==> src/rtl/my_ram8_pkg.sv <==
// Shared types and sizes for the 8-entry register file (my_ram8) and its helpers.
package my_ram8_pkg;
    localparam int DEPTH  = 8;
    localparam int ADDR_W = 3;

    typedef enum logic {IDLE, CLEAR} ram8_state_t;
    typedef logic [ADDR_W-1:0] ram8_addr_t;
endpackage

==> src/rtl/my_dmux8way.sv <==
// 1-to-8 demultiplexer: routes in to the output selected by sel, others 0.
module my_dmux8way (
    input  logic       in,
    input  logic [2:0] sel,
    output logic       a,
    output logic       b,
    output logic       c,
    output logic       d,
    output logic       e,
    output logic       f,
    output logic       g,
    output logic       h
);
    assign a = in & (sel == 3'd0);
    assign b = in & (sel == 3'd1);
    assign c = in & (sel == 3'd2);
    assign d = in & (sel == 3'd3);
    assign e = in & (sel == 3'd4);
    assign f = in & (sel == 3'd5);
    assign g = in & (sel == 3'd6);
    assign h = in & (sel == 3'd7);
endmodule

==> src/rtl/my_mux8way16.sv <==
// 8-to-1 multiplexer of 16-bit words.
module my_mux8way16 (
    input  logic [15:0] a,
    input  logic [15:0] b,
    input  logic [15:0] c,
    input  logic [15:0] d,
    input  logic [15:0] e,
    input  logic [15:0] f,
    input  logic [15:0] g,
    input  logic [15:0] h,
    input  logic [2:0]  sel,
    output logic [15:0] out
);
    always_comb begin
        out = a;
        case (sel)
            3'd0: out = a;
            3'd1: out = b;
            3'd2: out = c;
            3'd3: out = d;
            3'd4: out = e;
            3'd5: out = f;
            3'd6: out = g;
            3'd7: out = h;
            default: out = a;
        endcase
    end
endmodule

==> src/rtl/my_register16.sv <==
// WIDTH-bit register with load enable and asynchronous active-high reset to 0.
module my_register16 #(
    parameter int WIDTH = 16
) (
    input  logic             clk,
    input  logic             rst,
    input  logic [WIDTH-1:0] in,
    input  logic             load,
    output logic [WIDTH-1:0] out
);
    logic [WIDTH-1:0] data_reg;

    always_ff @(posedge clk or posedge rst) begin
        if (rst)
            data_reg <= '0;
        else if (load)
            data_reg <= in;
    end

    assign out = data_reg;
endmodule

==> src/rtl/my_ram8.sv <==
// 8 x WIDTH register file with a sequential bulk-clear sequencer and busy flag.
// Optional write-first read-through enabled by defining MY_RAM8_BYPASS_EN.
module my_ram8
    import my_ram8_pkg::*;
#(
    parameter int               WIDTH     = 16,
    parameter logic [WIDTH-1:0] CLR_VALUE = '0
) (
    input  logic             clk,
    input  logic             rst,
    input  logic [WIDTH-1:0] in,
    input  logic             load,
    input  logic [2:0]       address,
    input  logic             clear,
    output logic [WIDTH-1:0] out,
    output logic             busy,
    output logic             all_zero
);
    ram8_state_t state_reg, state_next;
    ram8_addr_t  cnt_reg, cnt_next;

    logic             wr_en;
    ram8_addr_t       wr_addr;
    logic [WIDTH-1:0] wr_data;
    logic [DEPTH-1:0] entry_load;
    logic [WIDTH-1:0] entry_q [DEPTH];
    logic [DEPTH-1:0] entry_nz;
    logic [WIDTH-1:0] rd_data;

    always_ff @(posedge clk or posedge rst) begin
        if (rst) begin
            state_reg <= IDLE;
            cnt_reg   <= '0;
        end else begin
            state_reg <= state_next;
            cnt_reg   <= cnt_next;
        end
    end

    // One shared write port: user writes in IDLE, the sequencer owns it in CLEAR.
    always_comb begin
        state_next = state_reg;
        cnt_next   = cnt_reg;
        wr_en      = 1'b0;
        wr_addr    = address;
        wr_data    = in;
        case (state_reg)
            IDLE: begin
                if (clear) begin
                    state_next = CLEAR;
                    cnt_next   = '0;
                end else if (load) begin
                    wr_en = 1'b1;
                end
            end
            CLEAR: begin
                wr_en    = 1'b1;
                wr_addr  = cnt_reg;
                wr_data  = CLR_VALUE;
                cnt_next = ram8_addr_t'(cnt_reg + 3'd1);
                if (cnt_reg == ram8_addr_t'(DEPTH - 1))
                    state_next = IDLE;
            end
            default: begin
                state_next = IDLE;
            end
        endcase
    end

    assign busy = (state_reg == CLEAR);

    my_dmux8way u_dmux (
        .in  (wr_en),
        .sel (wr_addr),
        .a   (entry_load[0]),
        .b   (entry_load[1]),
        .c   (entry_load[2]),
        .d   (entry_load[3]),
        .e   (entry_load[4]),
        .f   (entry_load[5]),
        .g   (entry_load[6]),
        .h   (entry_load[7])
    );

    generate
        for (genvar gi = 0; gi < DEPTH; gi++) begin : g_entry
            my_register16 #(.WIDTH(WIDTH)) u_reg (
                .clk  (clk),
                .rst  (rst),
                .in   (wr_data),
                .load (entry_load[gi]),
                .out  (entry_q[gi])
            );
            assign entry_nz[gi] = |entry_q[gi];
        end
    endgenerate

    assign all_zero = ~|entry_nz;

    my_mux8way16 u_mux (
        .a   (entry_q[0]),
        .b   (entry_q[1]),
        .c   (entry_q[2]),
        .d   (entry_q[3]),
        .e   (entry_q[4]),
        .f   (entry_q[5]),
        .g   (entry_q[6]),
        .h   (entry_q[7]),
        .sel (address),
        .out (rd_data)
    );

`ifdef MY_RAM8_BYPASS_EN
    // Forward only when the write would actually be accepted this edge.
    assign out = (load && !busy && !clear && !rst) ? in : rd_data;
`else
    assign out = rd_data;
`endif
endmodule
==> config.mk <==
export PLATFORM = asap7
export DESIGN_NAME = my_ram8
export DESIGN_NICKNAME = d
export VERILOG_FILES = /design/src/rtl/my_ram8_pkg.sv /design/src/rtl/my_dmux8way.sv /design/src/rtl/my_mux8way16.sv /design/src/rtl/my_register16.sv /design/src/rtl/my_ram8.sv
export SDC_FILE = /design/constraint.sdc
export NUM_CORES = 1
export LEC_CHECK = 0
export CORE_MARGIN = 1
export CORE_UTILIZATION = 58
export CORNER = WC
export DETAILED_ROUTE_END_ITERATION = 8
export DONT_BUFFER_PORTS = 1
export GPL_ROUTABILITY_DRIVEN = 0
export GPL_TIMING_DRIVEN = 0
export HOLD_SLACK_MARGIN = 5.0
export PLACE_DENSITY = 0.75
export SETUP_SLACK_MARGIN = 5.0
export SYNTH_ARGS = -nofsm -noshare
export SYNTH_HDL_FRONTEND = slang
export SYNTH_SLANG_ARGS = --single-unit
==> constraint.sdc <==
# times in ps, capacitances in fF
create_clock -name clk -period 700 [get_ports clk]
set_input_delay 70 -clock clk [delete_from_list [all_inputs] [get_ports clk]]
set_output_delay 70 -clock clk [all_outputs]
set_load 1 [all_outputs]
== Word-level counts from Yosys, hierarchy flattened ==
Index checks and enable logic that the tools add are counted.
Widths: inputs -> output; s select.

* Register bits: 132
* Bits of input ports: 23
* Output and inout port bits: 18

* Add/subtract/negate cells: 1
* Equal/unequal tests: 16
* Muxes and demuxes: 11
* Bitwise logic cells: 9
* Reduce and logical (&&, ||, !) cells: 4

{| class="wikitable"
|+ Operator list
! cell !! number
|-
| $pmux 16 s8 || 1
|-
| $reduce_or 128->1 || 1
|-
| $eq 3x3->1 const B || 9
|-
| $mux 16 || 1
|-
| $eq 3x2->1 const B || 4
|-
| $and 1x1->1 || 8
|-
| $eq 3x1->1 const B || 2
|-
| $logic_not 3->1 || 2
|-
| $mux 3 || 2
|-
| $pmux 3 s2 || 1
|-
| $mux 1 || 4
|-
| $pmux 1 s2 || 2
|-
| $add 3x1->3 const B || 1
|-
| $ne 2x2->1 const B || 1
|-
| $logic_not 1->1 || 1
|-
| $not 1->1 || 1
|}

== Longest topological paths before layout ==
Gate-level depths: netlist (run 1).

* Word-level depth: 4
* Gate-level depth with buffers: 8
* Mapped depth without buffers: 4

== By module ==
A second synthesis (run 1) with hierarchy kept.

* Cells, all modules: 966
* Area total of the unflattened synthesis: 116.013 um^2

{| class="wikitable"
|+ Modules (own cells, without submodules)
! module !! instances !! cells each !! area each (um^2) !! seq. area each (um^2)
|-
| my_register16 || 8 || 85 || 10.964 || 6.065
|-
| my_mux8way16 || 1 || 178 || 17.102 || 0.000
|-
| my_ram8 || 1 || 96 || 10.016 || 1.516
|-
| my_dmux8way || 1 || 12 || 1.181 || 0.000
|}

== Worst setup path after synthesis (run 1) ==
OpenSTA, ideal clock, no wires.

* Kind: reg-to-reg
* From: register state_reg (netlist: busy)
* To: register g_entry[7].u_reg.data_reg[5]
* Library setup time: 39.2 ps
* Arrival time: 374.0 ps
* Required time: 660.8 ps
* Setup slack: 286.8 ps
* Stages on the path, launching flop included: 8
* Path buffers: 3
* Period minus slack after synthesis: 413.2 ps
* Cells stage by stage: DFFASRHQNx1 > BUFx6f > OR2x2 > OA31x2 > BUFx3 > BUFx2 > OR3x1 > OAI21x1

* Cells in the longest elaborated chain, start to end: 3

{| class="wikitable"
|+ Ends and longest elaborated chain
! what !! RTL line !! source
|-
| start, declared || my_ram8.sv:19 || <nowiki>ram8_state_t state_reg, state_next;</nowiki>
|-
| start signal, assigned || my_ram8.sv:35 || <nowiki>state_reg <= state_next;</nowiki>
|-
| $mux 3 / $not 1->1 (equally long branches) || - ||
|-
| $eq 3x3->1 / $pmux 1 s2 (equally long branches) || my_dmux8way.sv:21, my_ram8.sv:47 ||
|-
| $and 1x1->1 || my_dmux8way.sv:21 || <nowiki>assign h = in & (sel == 3'd7);</nowiki>
|-
| end signal, assigned || my_register16.sv:17 || <nowiki>data_reg <= in;</nowiki>
|-
| end, declared || my_register16.sv:11 || <nowiki>logic [WIDTH-1:0] data_reg;</nowiki>
|}

Parallel ways exist; a longest one is shown, timed or not.
A chain may end at the register's enable or synchronous reset.

== Worst setup path in the final report (run 1) ==
* From: register g_entry[3].u_reg.data_reg[13]
* To: output port all_zero

* Cells in the longest elaborated chain, start to end: 2

{| class="wikitable"
|+ Ends and longest elaborated chain
! what !! RTL line !! source
|-
| start, declared || my_register16.sv:11 ||
|-
| start signal, assigned || my_register16.sv:17 ||
|-
| $reduce_or 128->1 || my_ram8.sv:98 || <nowiki>assign all_zero = ~|entry_nz;</nowiki>
|-
| $logic_not 1->1 || my_ram8.sv:98 ||
|-
| end, declared || my_ram8.sv:17 || <nowiki>output logic all_zero</nowiki>
|}

No other way between the ends.

==> results.md, run 1 <==
GRT:
- The via count of the first global-routing pass came to 7658.
- The M2 demand-to-capacity share in global routing is 34.1%.
- The first global-routing pass estimated between 4000 and 5000 µm of wire.
- In the global route stage, M3 resource usage came out at 30.4%.
- The total routing usage reported by global routing is 15.3%.
- Entering global routing, the biggest net connects 47 pins.
- Summed over all layers, the global routing overflow is 0.
- The global routing M4 resource utilization is between 6 and 7%.
- After global routing, the most crowded layer is M2.

Yosys:
- The sequential cell area fraction in the yosys report is 43.5%.
- The synthesized netlist devotes 38.4% of its cell area to compound gates.
- The XOR/XNOR share of the synthesized area is less than 1%.
- In this run the mean area of a mapped cell was about 0.17 µm².
- The post-synthesis register bit count is 132.
- The distinct cell type count of the synthesized netlist is 28.
- The simple-gate area share of the yosys netlist is 11.1%.
- The main combinational cell family by area after synthesis is compound AO/OA/AOI/OAI gates.
- The adder and majority gate portion of the synthesized area is 0%.
- Counting every instance in the synthesized netlist gives 670.
- The synthesized area is about 110 µm².
- The count of warnings emitted by yosys is 1.

CTS:
- The later pin in the worst-skew pair is clocked with a latency of 125 ps.
- The clock passes through at most 2 buffers.
- For this design, the CTS-stage hold fixing added 39 buffers.
- The TritonCTS clock tree is built.
- The tree is rooted in a BUFx4_ASAP7_75t_R.
- The number of clock buffers added by TritonCTS is 17.
- The number of H-tree branching levels is 4.
- Once the clock tree was built, the setup fixing pass inserted 0 buffers.
- The clock transition time at the flip-flop clock pins of the worst setup and hold paths is 23 ps.
- The clock net sink count is 132.

Detailed routing:
- The final antenna-violating net count is 0.
- For this block, the via count after detailed routing is 8852.
- The aggregate routed wire length is 3280 µm.
- The number of design-rule violations left by the first detailed-router iteration is 372.
- Using the TritonRoute via totals, the vias-per-cell ratio works out to 9.07.
- Dividing the detail-routed wire length by the instance count gives about 3.4 µm.
- Before antenna repair, the detailed router went through 5 iterations.
- The remaining routing DRC violations is 0.

Min path:
- The worst hold-check path type is input pin to flop.
- The number of cells traversed by the worst hold path is 4.

Layout:
- Cells fill 68.6% of the core in the end.
- The register with the most flip-flops in the layout has 128 of them.
- The flip-flop and latch area is 50.0 µm².
- Fill cells in the final layout number about 900.
- The net count of the finished layout is 884.
- The multi-input combinational cell area is roughly 57 µm².
- The number of antenna diodes in the final layout is 0.
- Relative to the synthesized area, the layout overhead comes to 15.4%.
- The layout cell share with drive strength beyond 1 is about a quarter.
- Leaving out fill and tap cells, the most frequent cells in the layout are DFFASRHQNx1_ASAP7_75t_R, TIEHIx1_ASAP7_75t_R, OAI21x1_ASAP7_75t_R.

Setup path:
- STA puts the critical path data arrival time at between 400 and 500 ps.
- The kind of end point of the critical path is an output pin.
- The type of origin of the critical path is a flop.
- The category of the most critical setup path is flop to output pin.
- The critical path data required time is 630 ps.
- Counting cells, the worst reg-to-reg path comes to 6.
- The critical-path maximum fanout is 3.

Die:
- The overall die area is 258 µm².
- The I/O pin total is 41.
- The die span in y is 16.1 µm.
- In this run the horizontal extent of the chip is roughly 16 µm.
- The effective utilization at floorplan is approximately three fifths.
- The floorplan step defined a core boundary enclosing 193 µm².
- After floorplanning, the core was divided into about 50 placement rows.

Outcome:
- The run finished with clean final reports.

Run:
- The max-capacitance violation count is 0.

Timing:
- The max-slew violation total from the final report is 0.
- In the finished design, the share of the clock period the worst path needs comes to 79.1%.
- Setup repair after global routing left no endpoint under its margin.
- The clock tree skew after final layout is 7.82 ps.
- The clock period minus final worst setup slack is 554 ps.
- The number of endpoints failing setup at the final stage is 0.
- Adding up every negative setup slack in the final design gives 0 ps.
- The total count of hold-check failures in the final report came to 0.
- In this run the tightest slew margin relative to its limit is a little under half.
- The top achievable clock speed is 1810 MHz.
- For the pin with the worst max-slew slack, the measured transition is between 150 and 200 ps.

Pwr:
- The power per cell area is 6730 nW/µm².
- The reported leakage power is approximately 1.4 µW.
- The worst-case IR drop observed on VDD is 0.00218 V.

Placement:
- Input and output buffers added on the ports amount to 0.
- The estimated wirelength of the detail-placed design is approximately 2400 µm.
[report_power, final]
part | internal, µW | total [µW] | switching, µW
Clock | 105 | 178 | 73.5
Sequential | 223 | 315 | 91.5
Combinational | 163 | 400 | 237
Total | 490 | 893 | 402
[through the flow]
step	setup slack, ps	instance area [µm²]	power (µW)	hold WS [ps]	instances
6_report	146	133	893	9.42	976
5_1_grt	135	133	911	7.60	976
4_1_cts	148	133	882	7.64	976
3_5_place_dp	230	125	700	70.0	905
3_3_place_gp	234	124	692	84.6	903
2_1_floorplan	287	121	615	81.9	801
[kinds of logic after synthesis]
group	Yosys count
compound gates	301
simple gates	131
buf+inv	103
xor+xnor	2
flops	132
other cells	1
[worst paths after layout]
check | start | endpoint | slack (ps)
max in group asynchronous | rst | g_entry[5].u_reg.out[0]$_DFFE_PP0P_ | 625
min in group asynchronous | rst | g_entry[4].u_reg.out[6]$_DFFE_PP0P_ | 18
max | g_entry[3].u_reg.out[13]$_DFFE_PP0P_ | all_zero | 146
max reg2reg | cnt_reg[2]$_DFFE_PP0P_ | g_entry[7].u_reg.out[9]$_DFFE_PP0P_ | 233
min reg2reg | g_entry[0].u_reg.out[4]$_DFFE_PP0P_ | g_entry[0].u_reg.out[4]$_DFFE_PP0P_ | 91
min | clear | cnt_reg[0]$_DFFE_PP0P_ | 9
[routing by layer]
metal	share of wire, %	vias to the layer above	wire length [µm]
M7	0	-	0
M6	0.030	0	1
M5	4.6	4	150
M4	17	145	548
M3	49	1006	1590
M2	30	4827	988
M1	-	2870	-
[critical path, stage by stage (launching register included)]
cell	delay, ps
DFFASRHQNx1_ASAP7_75t_R	118
AND4x1_ASAP7_75t_R	68
AND5x1_ASAP7_75t_R	64
AND4x1_ASAP7_75t_R	51
AND4x1_ASAP7_75t_R	57
[cells in the mapped netlist]
library cell / count / area, µm²
AND4x1_ASAP7_75t_R: 22 / 2.25
AND5x1_ASAP7_75t_R: 15 / 1.75
INVx1_ASAP7_75t_R: 23 / 1.01
OA222x2_ASAP7_75t_R: 1 / 0.175
OR3x1_ASAP7_75t_R: 33 / 2.89
TIEHIx1_ASAP7_75t_R: 1 / 0.0437
NAND2x1_ASAP7_75t_R: 20 / 1.75
NAND3x1_ASAP7_75t_R: 1 / 0.160
OA21x2_ASAP7_75t_R: 3 / 0.306
AO211x2_ASAP7_75t_R: 48 / 11.2
BUFx6f_ASAP7_75t_R: 3 / 0.437
BUFx12f_ASAP7_75t_R: 1 / 0.262
OR4x1_ASAP7_75t_R: 33 / 3.37
OA31x2_ASAP7_75t_R: 1 / 0.219
OR2x2_ASAP7_75t_R: 5 / 0.437
DFFASRHQNx1_ASAP7_75t_R: 132 / 50.0
OAI21x1_ASAP7_75t_R: 131 / 15.3
AOI21x1_ASAP7_75t_R: 4 / 0.467
OA22x2_ASAP7_75t_R: 2 / 0.292
BUFx2_ASAP7_75t_R: 49 / 3.57
XNOR2x2_ASAP7_75t_R: 2 / 0.321
AND2x2_ASAP7_75t_R: 1 / 0.0875
INVx5_ASAP7_75t_R: 1 / 0.102
BUFx3_ASAP7_75t_R: 26 / 2.27
AO221x1_ASAP7_75t_R: 48 / 7.00
NOR2x1_ASAP7_75t_R: 1 / 0.0875
OAI22x1_ASAP7_75t_R: 60 / 8.75
AOI22x1_ASAP7_75t_R: 3 / 0.437
[final cells by class]
cell class                 count  share of cell area, %
clock buffer                  23                   3.26
multi-input combinational    434                   43.1
timing repair buffer          41                   2.86
tie                          132                   4.35
clock inverter                 9                  0.605
sequential                   132                   37.7
buffer                        79                   4.94
inverter                      24                  0.890
tap                          102                   2.24
Note: power is estimated with default switching activity, not from simulation.
==> run 2: changes to the inputs <==
- CORE_UTILIZATION: 58 -> 64
- PLACE_DENSITY: 0.75 -> 0.78
- clock period: 700 -> 510 ps (I/O delays scaled with it)
==> run 2 against run 1 <==
  * The flow now finishes with violations (negative setup slack)
  * Hold slack improved by 2.1 ps
  * Global-route usage up 1.7 points
  * First-iteration DRC count rose by 28%
  * Sequential cell count did not move
  * Clock-buffer cell count is 3 lower
  * Die area down 8.2%
  * Design area increased by 4.0%
  * Critical endpoint unchanged
  * Highest routed layer is now M7
==> results.md, run 2 (synthesis gave the netlist of run 1 again) <==
Setup path:
- STA classifies the critical path startpoint as a flop.
- The first element of the critical path is g_entry[7].u_reg.out[5]$_DFFE_PP0P_.
- The reg-to-reg startpoint is cnt_reg[2]$_DFFE_PP0P_.
- The flop-to-flop setup slack is 37 ps (-196 ps).
- The data arrival time at the worst-slack endpoint was 461 ps (-23 ps).
- The critical register-to-register path endpoint is g_entry[7].u_reg.out[10]$_DFFE_PP0P_.
- The number of cells on the worst reg-to-reg path is 6 (unchanged).
- The critical path data required time came to 459 ps (-171 ps).
- The kind of end point of the critical path is an output pin.
- The timing endpoint of the critical path is all_zero.
- The critical-path maximum fanout is 3 (unchanged).
- The critical path is of the flop to output pin type.

Detailed routing:
- The aggregate routed wire length is 3410 µm (+3.9%).
- The remaining routing DRC violations is 0 (unchanged).
- The detailed-router iteration count before antenna repair was 4 (-1).
- The number of design-rule violations left by the first detailed-router iteration came to 478 (+28%).
- The routed via count is 9399 (+6.2%).
- The routed wirelength normalized by instance count is 3.27 µm (-2.9%).
- The final antenna-violating net count is 0 (unchanged).
- The via density per instance is 8.99 (-0.83%).

Die:
- The I/O pin total is 41 (unchanged).
- The placeable core region is 176 µm² (-8.7%).
- The overall die area is 237 µm² (-8.2%).
- The die span in y is 15.4 µm (-4.2%).
- The effective utilization at floorplan came to 65.1% (+5.7 points).
- The horizontal extent of the die is 15.4 µm (-4.2%).
- The site row count is 49 (-3.9%).

Timing:
- The max-slew violation total from the final report is 0 (unchanged).
- Setup repair after global routing could not meet its margin everywhere.
- The transition time of the tightest slew-check pin is 264 ps (+91.9 ps).
- After layout, the minimum clock period comes to 512 ps.
- The worst slack on hold paths is 11.5 ps (+2.07 ps).
- The clock tree skew after final layout is 8.59 ps (+0.769 ps).
- The number of endpoints failing setup at the final stage was 1 (+1).
- The top achievable clock speed is 1950 MHz.
- The fraction of the cycle the final worst path needs is 100%.
- The total count of hold-check failures in the final report is 0 (unchanged).
- The final setup slack of the worst path was -2.01 ps (-148 ps).
- The worst slew margin relative to its limit is 17.4% (-29 points).

CTS:
- The clock transition time at the flip-flop clock pins of the worst setup and hold paths is 23 ps (about the same).
- The later-pin clock latency in the skew report is 125 ps (about the same).
- The total CTS buffers came to 17 (unchanged).
- The number of H-tree branching levels was 4 (unchanged).
- Once the clock tree was built, the resizer swapped 0 gates to a different size.
- The cell at the root of the clock tree is BUFx4_ASAP7_75t_R.
- The maximum buffer depth of the clock tree is 2 (unchanged).
- TritonCTS built the clock tree.
- The clock net sink count is 132 (unchanged).

Pwr:
- The total power of the final layout is 1270 µW (+42%).
- The reported leakage power was 1.53 µW (+7.0%).
- The largest voltage drop on the vdd net is 0.00303 V (+39%).
- The power per cell area is 9190 nW/µm² (+36%).

Layout:
- The post-route core utilization is 78.2% (+9.6 points).
- The most common cell after layout, fill and taps aside is BUFx2_ASAP7_75t_R.
- Leaving out fill and tap cells, the most frequent cells in the layout are BUFx2_ASAP7_75t_R, DFFASRHQNx1_ASAP7_75t_R, TIEHIx1_ASAP7_75t_R.
- The number of antenna diodes is 0 (unchanged).
- The final net count is 957 (+8.3%).
- The area added between synthesis and finish is 20.0%.
- The layout cell share with drive strength beyond 1 is 30.6% (+5.8 points).
- The flip-flop count of the largest register after layout came to 128 (unchanged).
- The layout filler cell count came to 825 (-7.8%).

Placement:
- The number of input and output port buffers inserted is 0 (unchanged).
- The estimated wirelength of the detail-placed design is 2420 µm (-0.95%).
- The post-placement setup slack is 54.8 ps (-175 ps).

Outcome:
- The final reports fail on negative setup slack.
- The flow ran to the end, but the final reports show violations.

GRT:
- The largest net degree at the start of global routing came to 51 (+8.5%).
- The total overflow reported by the global router came to 0 (unchanged).
- The total routing usage reported by global routing came to 17.0% (+1.7 points).
- The via count of the first global-routing pass is 7981 (+4.2%).
- The first-pass GRT wire length is 4860 µm (+2.3%).

Run:
- The max-capacitance violation count is 0 (unchanged).

Min path:
- The worst hold-check path type is input pin to flop.
## run 2: cell types whose count changed in the layout (fill, tap and decap cells not counted), moves of 2 or more
cell and delta:
INVx4_ASAP7_75t_R +2, INVx6_ASAP7_75t_R +2, BUFx2_ASAP7_75t_R +72, BUFx10_ASAP7_75t_R -2
## run 2: layer usage
| layer | routed length, µm | GRT usage [%] | up-vias |
|---|---|---|---|
| M7 | 6 | 0.0475 | - |
| M6 | 3 | 0 | 4 |
| M5 | 193 | 6.85 | 8 |
| M4 | 585 | 5.30 | 156 |
| M3 | 1660 | 33.7 | 1127 |
| M2 | 968 | 37.7 | 5088 |
| M1 | - | - | 3016 |
## run 2: worst min path at each step
stage / from / to / slack [ps] / cells after the start
6_report: in[13] / g_entry[7].u_reg.out[13]$_DFFE_PP0P_ / 11 / 3
3_5_place_dp: rst / g_entry[4].u_reg.out[8]$_DFFE_PP0P_ / 47 / 1
4_1_cts: in[13] / g_entry[7].u_reg.out[13]$_DFFE_PP0P_ / 6 / 3
5_1_grt: in[13] / g_entry[7].u_reg.out[13]$_DFFE_PP0P_ / 5 / 3
2_1_floorplan: clear / cnt_reg[0]$_DFFE_PP0P_ / 64 / 2
3_3_place_gp: clear / cnt_reg[0]$_DFFE_PP0P_ / 65 / 2
## run 2: cell type report
| class | instances | area (µm²) | share of cell area, % |
|---|---|---|---|
| Sequential cell | 132 | 50.0 | 36.3 |
| Timing Repair Buffer | 114 | 9.04 | 6.55 |
| Tie cell | 132 | 5.77 | 4.19 |
| Inverter | 24 | 1.18 | 0.856 |
| Tap cell | 98 | 2.86 | 2.07 |
| Clock inverter | 12 | 1.36 | 0.983 |
| Buffer | 79 | 6.55 | 4.75 |
| Multi-Input combinational cell | 434 | 57.2 | 41.5 |
| Clock buffer | 20 | 3.95 | 2.86 |
## run 2: stage by stage
step | cells | setup TNS, ps | cell area (µm²)
floorplan | 801 | 0 | 121
global placement | 899 | 0 | 124
detailed placement | 901 | 0 | 124
CTS | 1040 | 0 | 138
global route | 1045 | -7.60 | 138
finish | 1045 | -2.01 | 138
## run 2: critical path, cell delays in order, from the launching register on
cell                     delay, ps
DFFASRHQNx1_ASAP7_75t_R        105
AND4x1_ASAP7_75t_R              55
AND5x1_ASAP7_75t_R              64
AND4x1_ASAP7_75t_R              50
AND4x1_ASAP7_75t_R              61
## run 2: power by group
part	leakage, µW	switching (µW)	internal, µW
clock	0.101	107	137
sequential	0.251	99.3	306
combinational	1.18	368	249
total	1.53	575	691
## run 2: repair_timing
item,4_1_cts,5_1_grt
pin swaps,0,1
setup buffers,50,5
hold endpoints to repair,102,0
setup endpoints to repair,1,1
hold buffers,57,0
==> run 3: changes to the inputs <==
- RECOVER_POWER: default -> 100
==> run 3 against run 2 <==
  * Cell count unchanged
  * Clock-buffer cell count unchanged
  * Design area down 0.97%
  * Highest routed layer unchanged
  * Sequential cell count unchanged
  * Wire length about the same
  * Critical path type unchanged
  * Maximum frequency down 0.65%
  * First-iteration DRC count down 2.1%
  * Sequential share of layout area up 0.36 points
  * The run ends with max-slew violations, negative setup slack unresolved
  * Die area unchanged
  * Power down 0.89%
  * Via count down 1.2%
  * Critical path depth unchanged
==> results.md, run 3 (synthesis gave the netlist of run 1 again) <==
GRT:
- The total routing usage reported by global routing is 17.0% (unchanged).
- The via count of the first global-routing pass was 7981 (unchanged).
- The largest net degree at the start of global routing is 51 (unchanged).
- The total overflow reported by the global router is 0 (unchanged).
- The first-pass GRT wire length was 4860 µm (unchanged).

Timing:
- The number of endpoints failing setup at the final stage is 1 (unchanged).
- Setup repair after global routing could not meet its margin everywhere.
- The fraction of the cycle the final worst path needs is 101% (+0.66 points).
- The top achievable clock speed came to 1940 MHz (-0.65%).
- The total count of hold-check failures in the final report was 0 (unchanged).
- The clock tree skew after final layout is 8.82 ps (+0.234 ps).
- The max-slew violation total from the final report is 85 (+85).
- The transition time of the tightest slew-check pin is 343 ps (+78.7 ps).
- The clock period minus final worst setup slack was 515 ps (+3.35 ps).
- The worst slack on hold paths is 9.57 ps (-1.92 ps).
- The worst slew margin relative to its limit was -7.22% (-25 points).
- The final setup slack of the worst path is -5.36 ps (-3.35 ps).

Setup path:
- The master of the slowest instance on the critical path is DFFASRHQNx1_ASAP7_75t_R.
- The critical register-to-register path endpoint is g_entry[7].u_reg.out[2]$_DFFE_PP0P_.
- The critical-path maximum fanout is 3 (unchanged).
- The critical path's largest stage delay is 107 ps (+2 ps).
- By startpoint and endpoint, the worst setup path is classified as flop to output pin.
- Broken down by cell family, the worst path's largest delay share belongs to simple AND/OR/NAND/NOR gates.
- The data arrival time at the worst-slack endpoint is 464 ps (+3 ps).
- Walking the worst path, the cells encountered are AND4x1, AND5x1, AND4x1, AND4x1.
- Counting stages on the worst path, the most repeated cell is AND4x1_ASAP7_75t_R.
- The sum of buffers and inverters on the critical path is 0 (unchanged).
- The flop-to-flop setup slack is 9 ps (-28 ps).
- The worst setup path is captured at an output pin.
- The reg-to-reg startpoint is busy$_DFF_PP0_.
- STA classifies the critical path startpoint as a flop.
- The critical path data required time is 459 ps (about the same).
- The number of cells on the worst reg-to-reg path came to 7 (+1).

Min path:
- The number of cells traversed by the worst hold path is 3 (unchanged).
- The worst hold endpoint is g_entry[7].u_reg.out[15]$_DFFE_PP0P_.
- The tightest min-delay check is of the input pin to flop type.
- The hold path startpoint is in[15].

Layout:
- In the layout the commonest cells are BUFx2_ASAP7_75t_R, DFFASRHQNx1_ASAP7_75t_R, TIEHIx1_ASAP7_75t_R.
- The number of antenna diodes is 0 (unchanged).
- The post-route core utilization is 77.4% (-0.76 points).
- The multi-input combinational cell area is 57.2 µm² (unchanged).
- The layout cell share with drive strength beyond 1 came to 30.6% (unchanged).
- The flip-flop and latch area is 50.0 µm² (unchanged).
- The layout filler cell count is 835 (+1.2%).
- Leaving out fill and tap cells, the most frequent cell in the layout is BUFx2_ASAP7_75t_R.
- The final net count was 957 (unchanged).
- The flip-flop count of the largest register after layout is 128 (unchanged).
- The area added between synthesis and finish is 18.8%.

CTS:
- The clock net sink count is 132 (unchanged).
- The later-pin clock latency in the skew report is 127 ps (about the same).
- The total CTS buffers is 17 (unchanged).
- TritonCTS built the clock tree.
- The clock transition time at the flip-flop clock pins of the worst setup and hold paths is 24 ps (about the same).
- Clock tree synthesis selected as its root buffer the cell BUFx4_ASAP7_75t_R.
- The post-CTS resize count is 0 (unchanged).
- The maximum buffer depth of the clock tree is 2 (unchanged).
- The number of H-tree branching levels came to 4 (unchanged).

Detailed routing:
- The final antenna-violating net count is 0 (unchanged).
- The via density per instance came to 8.89 (-1.2%).
- The routed via count is 9288 (-1.2%).
- The routed wirelength normalized by instance count was 3.26 µm (about the same).
- The detailed-router iteration count before antenna repair was 5 (+1).
- The M2 layer wirelength in the final routing is 930 µm (-3.9%).
- The routed length on M3 is 1650 µm (-0.24%).
- The aggregate routed wire length came to 3410 µm (about the same).
- The M4 wirelength from detailed routing was 624 µm (+6.7%).
- The highest metal layer with signal wires is M7.
- The number of design-rule violations left by the first detailed-router iteration is 468 (-2.1%).
- The remaining routing DRC violations came to 0 (unchanged).

Die:
- The overall die area is 237 µm² (unchanged).
- The die span in y is 15.4 µm (unchanged).
- The site row count was 49 (unchanged).
- The placeable core region is 176 µm² (unchanged).
- The horizontal extent of the die came to 15.4 µm (unchanged).
- The effective utilization at floorplan came to 65.1% (unchanged).
- The I/O pin total is 41 (unchanged).

Placement:
- The number of input and output port buffers inserted is 0 (unchanged).
- The estimated wirelength of the detail-placed design was 2420 µm (unchanged).

Outcome:
- The final reports fail on max-slew violations, negative setup slack.
- The flow ran to the end, but the final reports show violations.

Run:
- The max-capacitance violation count is 0 (unchanged).

Pwr:
- The largest voltage drop on the vdd net is 0.00315 V (+4.0%).
- The reported leakage power is 1.48 µW (-2.8%).
- The power per cell area came to 9200 nW/µm² (about the same).
[run 3: cell count changes in the layout (fill, tap and decap cells not counted)]
cell                 delta
BUFx2_ASAP7_75t_R      +20
BUFx24_ASAP7_75t_R      -2
BUFx3_ASAP7_75t_R      -14
BUFx6f_ASAP7_75t_R      -3
BUFx12f_ASAP7_75t_R     -1
[run 3: worst min-delay path, delay by kind of cell]
family	cells	cell delay [ps]
AOI/OAI and AO/OA	1	12
and+or+nand+nor	2	94
[run 3: through the flow]
stage / total power [µW] / cell area (µm²) / cells / TNS, ps / setup slack (ps)
finish: 1260 / 137 / 1045 / -5.36 / -5.36
global route: 1280 / 137 / 1045 / -9.07 / -7.60
CTS: 1240 / 138 / 1040 / 0 / 5.63
detailed placement: 958 / 124 / 901 / 0 / 54.8
global placement: 948 / 124 / 899 / 0 / 62.7
floorplan: 843 / 121 / 801 / 0 / 96.8
[run 3: what timing repair did]
action	CTS	global route
setup buffers	50	5
cloned	0	0
setup endpoints to repair	1	1
hold buffers	57	0
endpoints found under the hold margin	102	0
pin swaps	0	1
[run 3: layout make-up]
type | count | area share, %
Tap cell | 98 | 2.09
Buffer | 79 | 4.34
Clock inverter | 12 | 0.993
Sequential cell | 132 | 36.6
Tie cell | 132 | 4.23
Inverter | 24 | 0.864
Clock buffer | 20 | 2.89
Multi-Input combinational cell | 434 | 41.9
Timing Repair Buffer | 114 | 6.08
[run 3: worst max path at each step]
stage,start,endpoint,slack [ps],depth (start not counted)
3_3_place_gp,busy$_DFF_PP0_,g_entry[7].u_reg.out[3]$_DFFE_PP0P_,63,7
2_1_floorplan,busy$_DFF_PP0_,g_entry[7].u_reg.out[5]$_DFFE_PP0P_,97,7
4_1_cts,g_entry[7].u_reg.out[5]$_DFFE_PP0P_,all_zero,6,4
5_1_grt,g_entry[2].u_reg.out[0]$_DFFE_PP0P_,all_zero,-8,4
3_5_place_dp,cnt_reg[2]$_DFFE_PP0P_,g_entry[7].u_reg.out[8]$_DFFE_PP0P_,55,6
6_report,g_entry[2].u_reg.out[0]$_DFFE_PP0P_,all_zero,-5,4
[run 3: power breakdown]
part           total (µW)  switching (µW)  internal [µW]
sequential            405            98.8            306
clock                 244             108            137
combinational         607             366            240
total                1260             572            683
[run 3: layer usage]
layer	up-vias	track usage (%)
M7	-	0.0475
M6	2	0
M5	8	6.85
M4	175	5.30
M3	1117	33.7
M2	4970	37.7
M1	3016	-
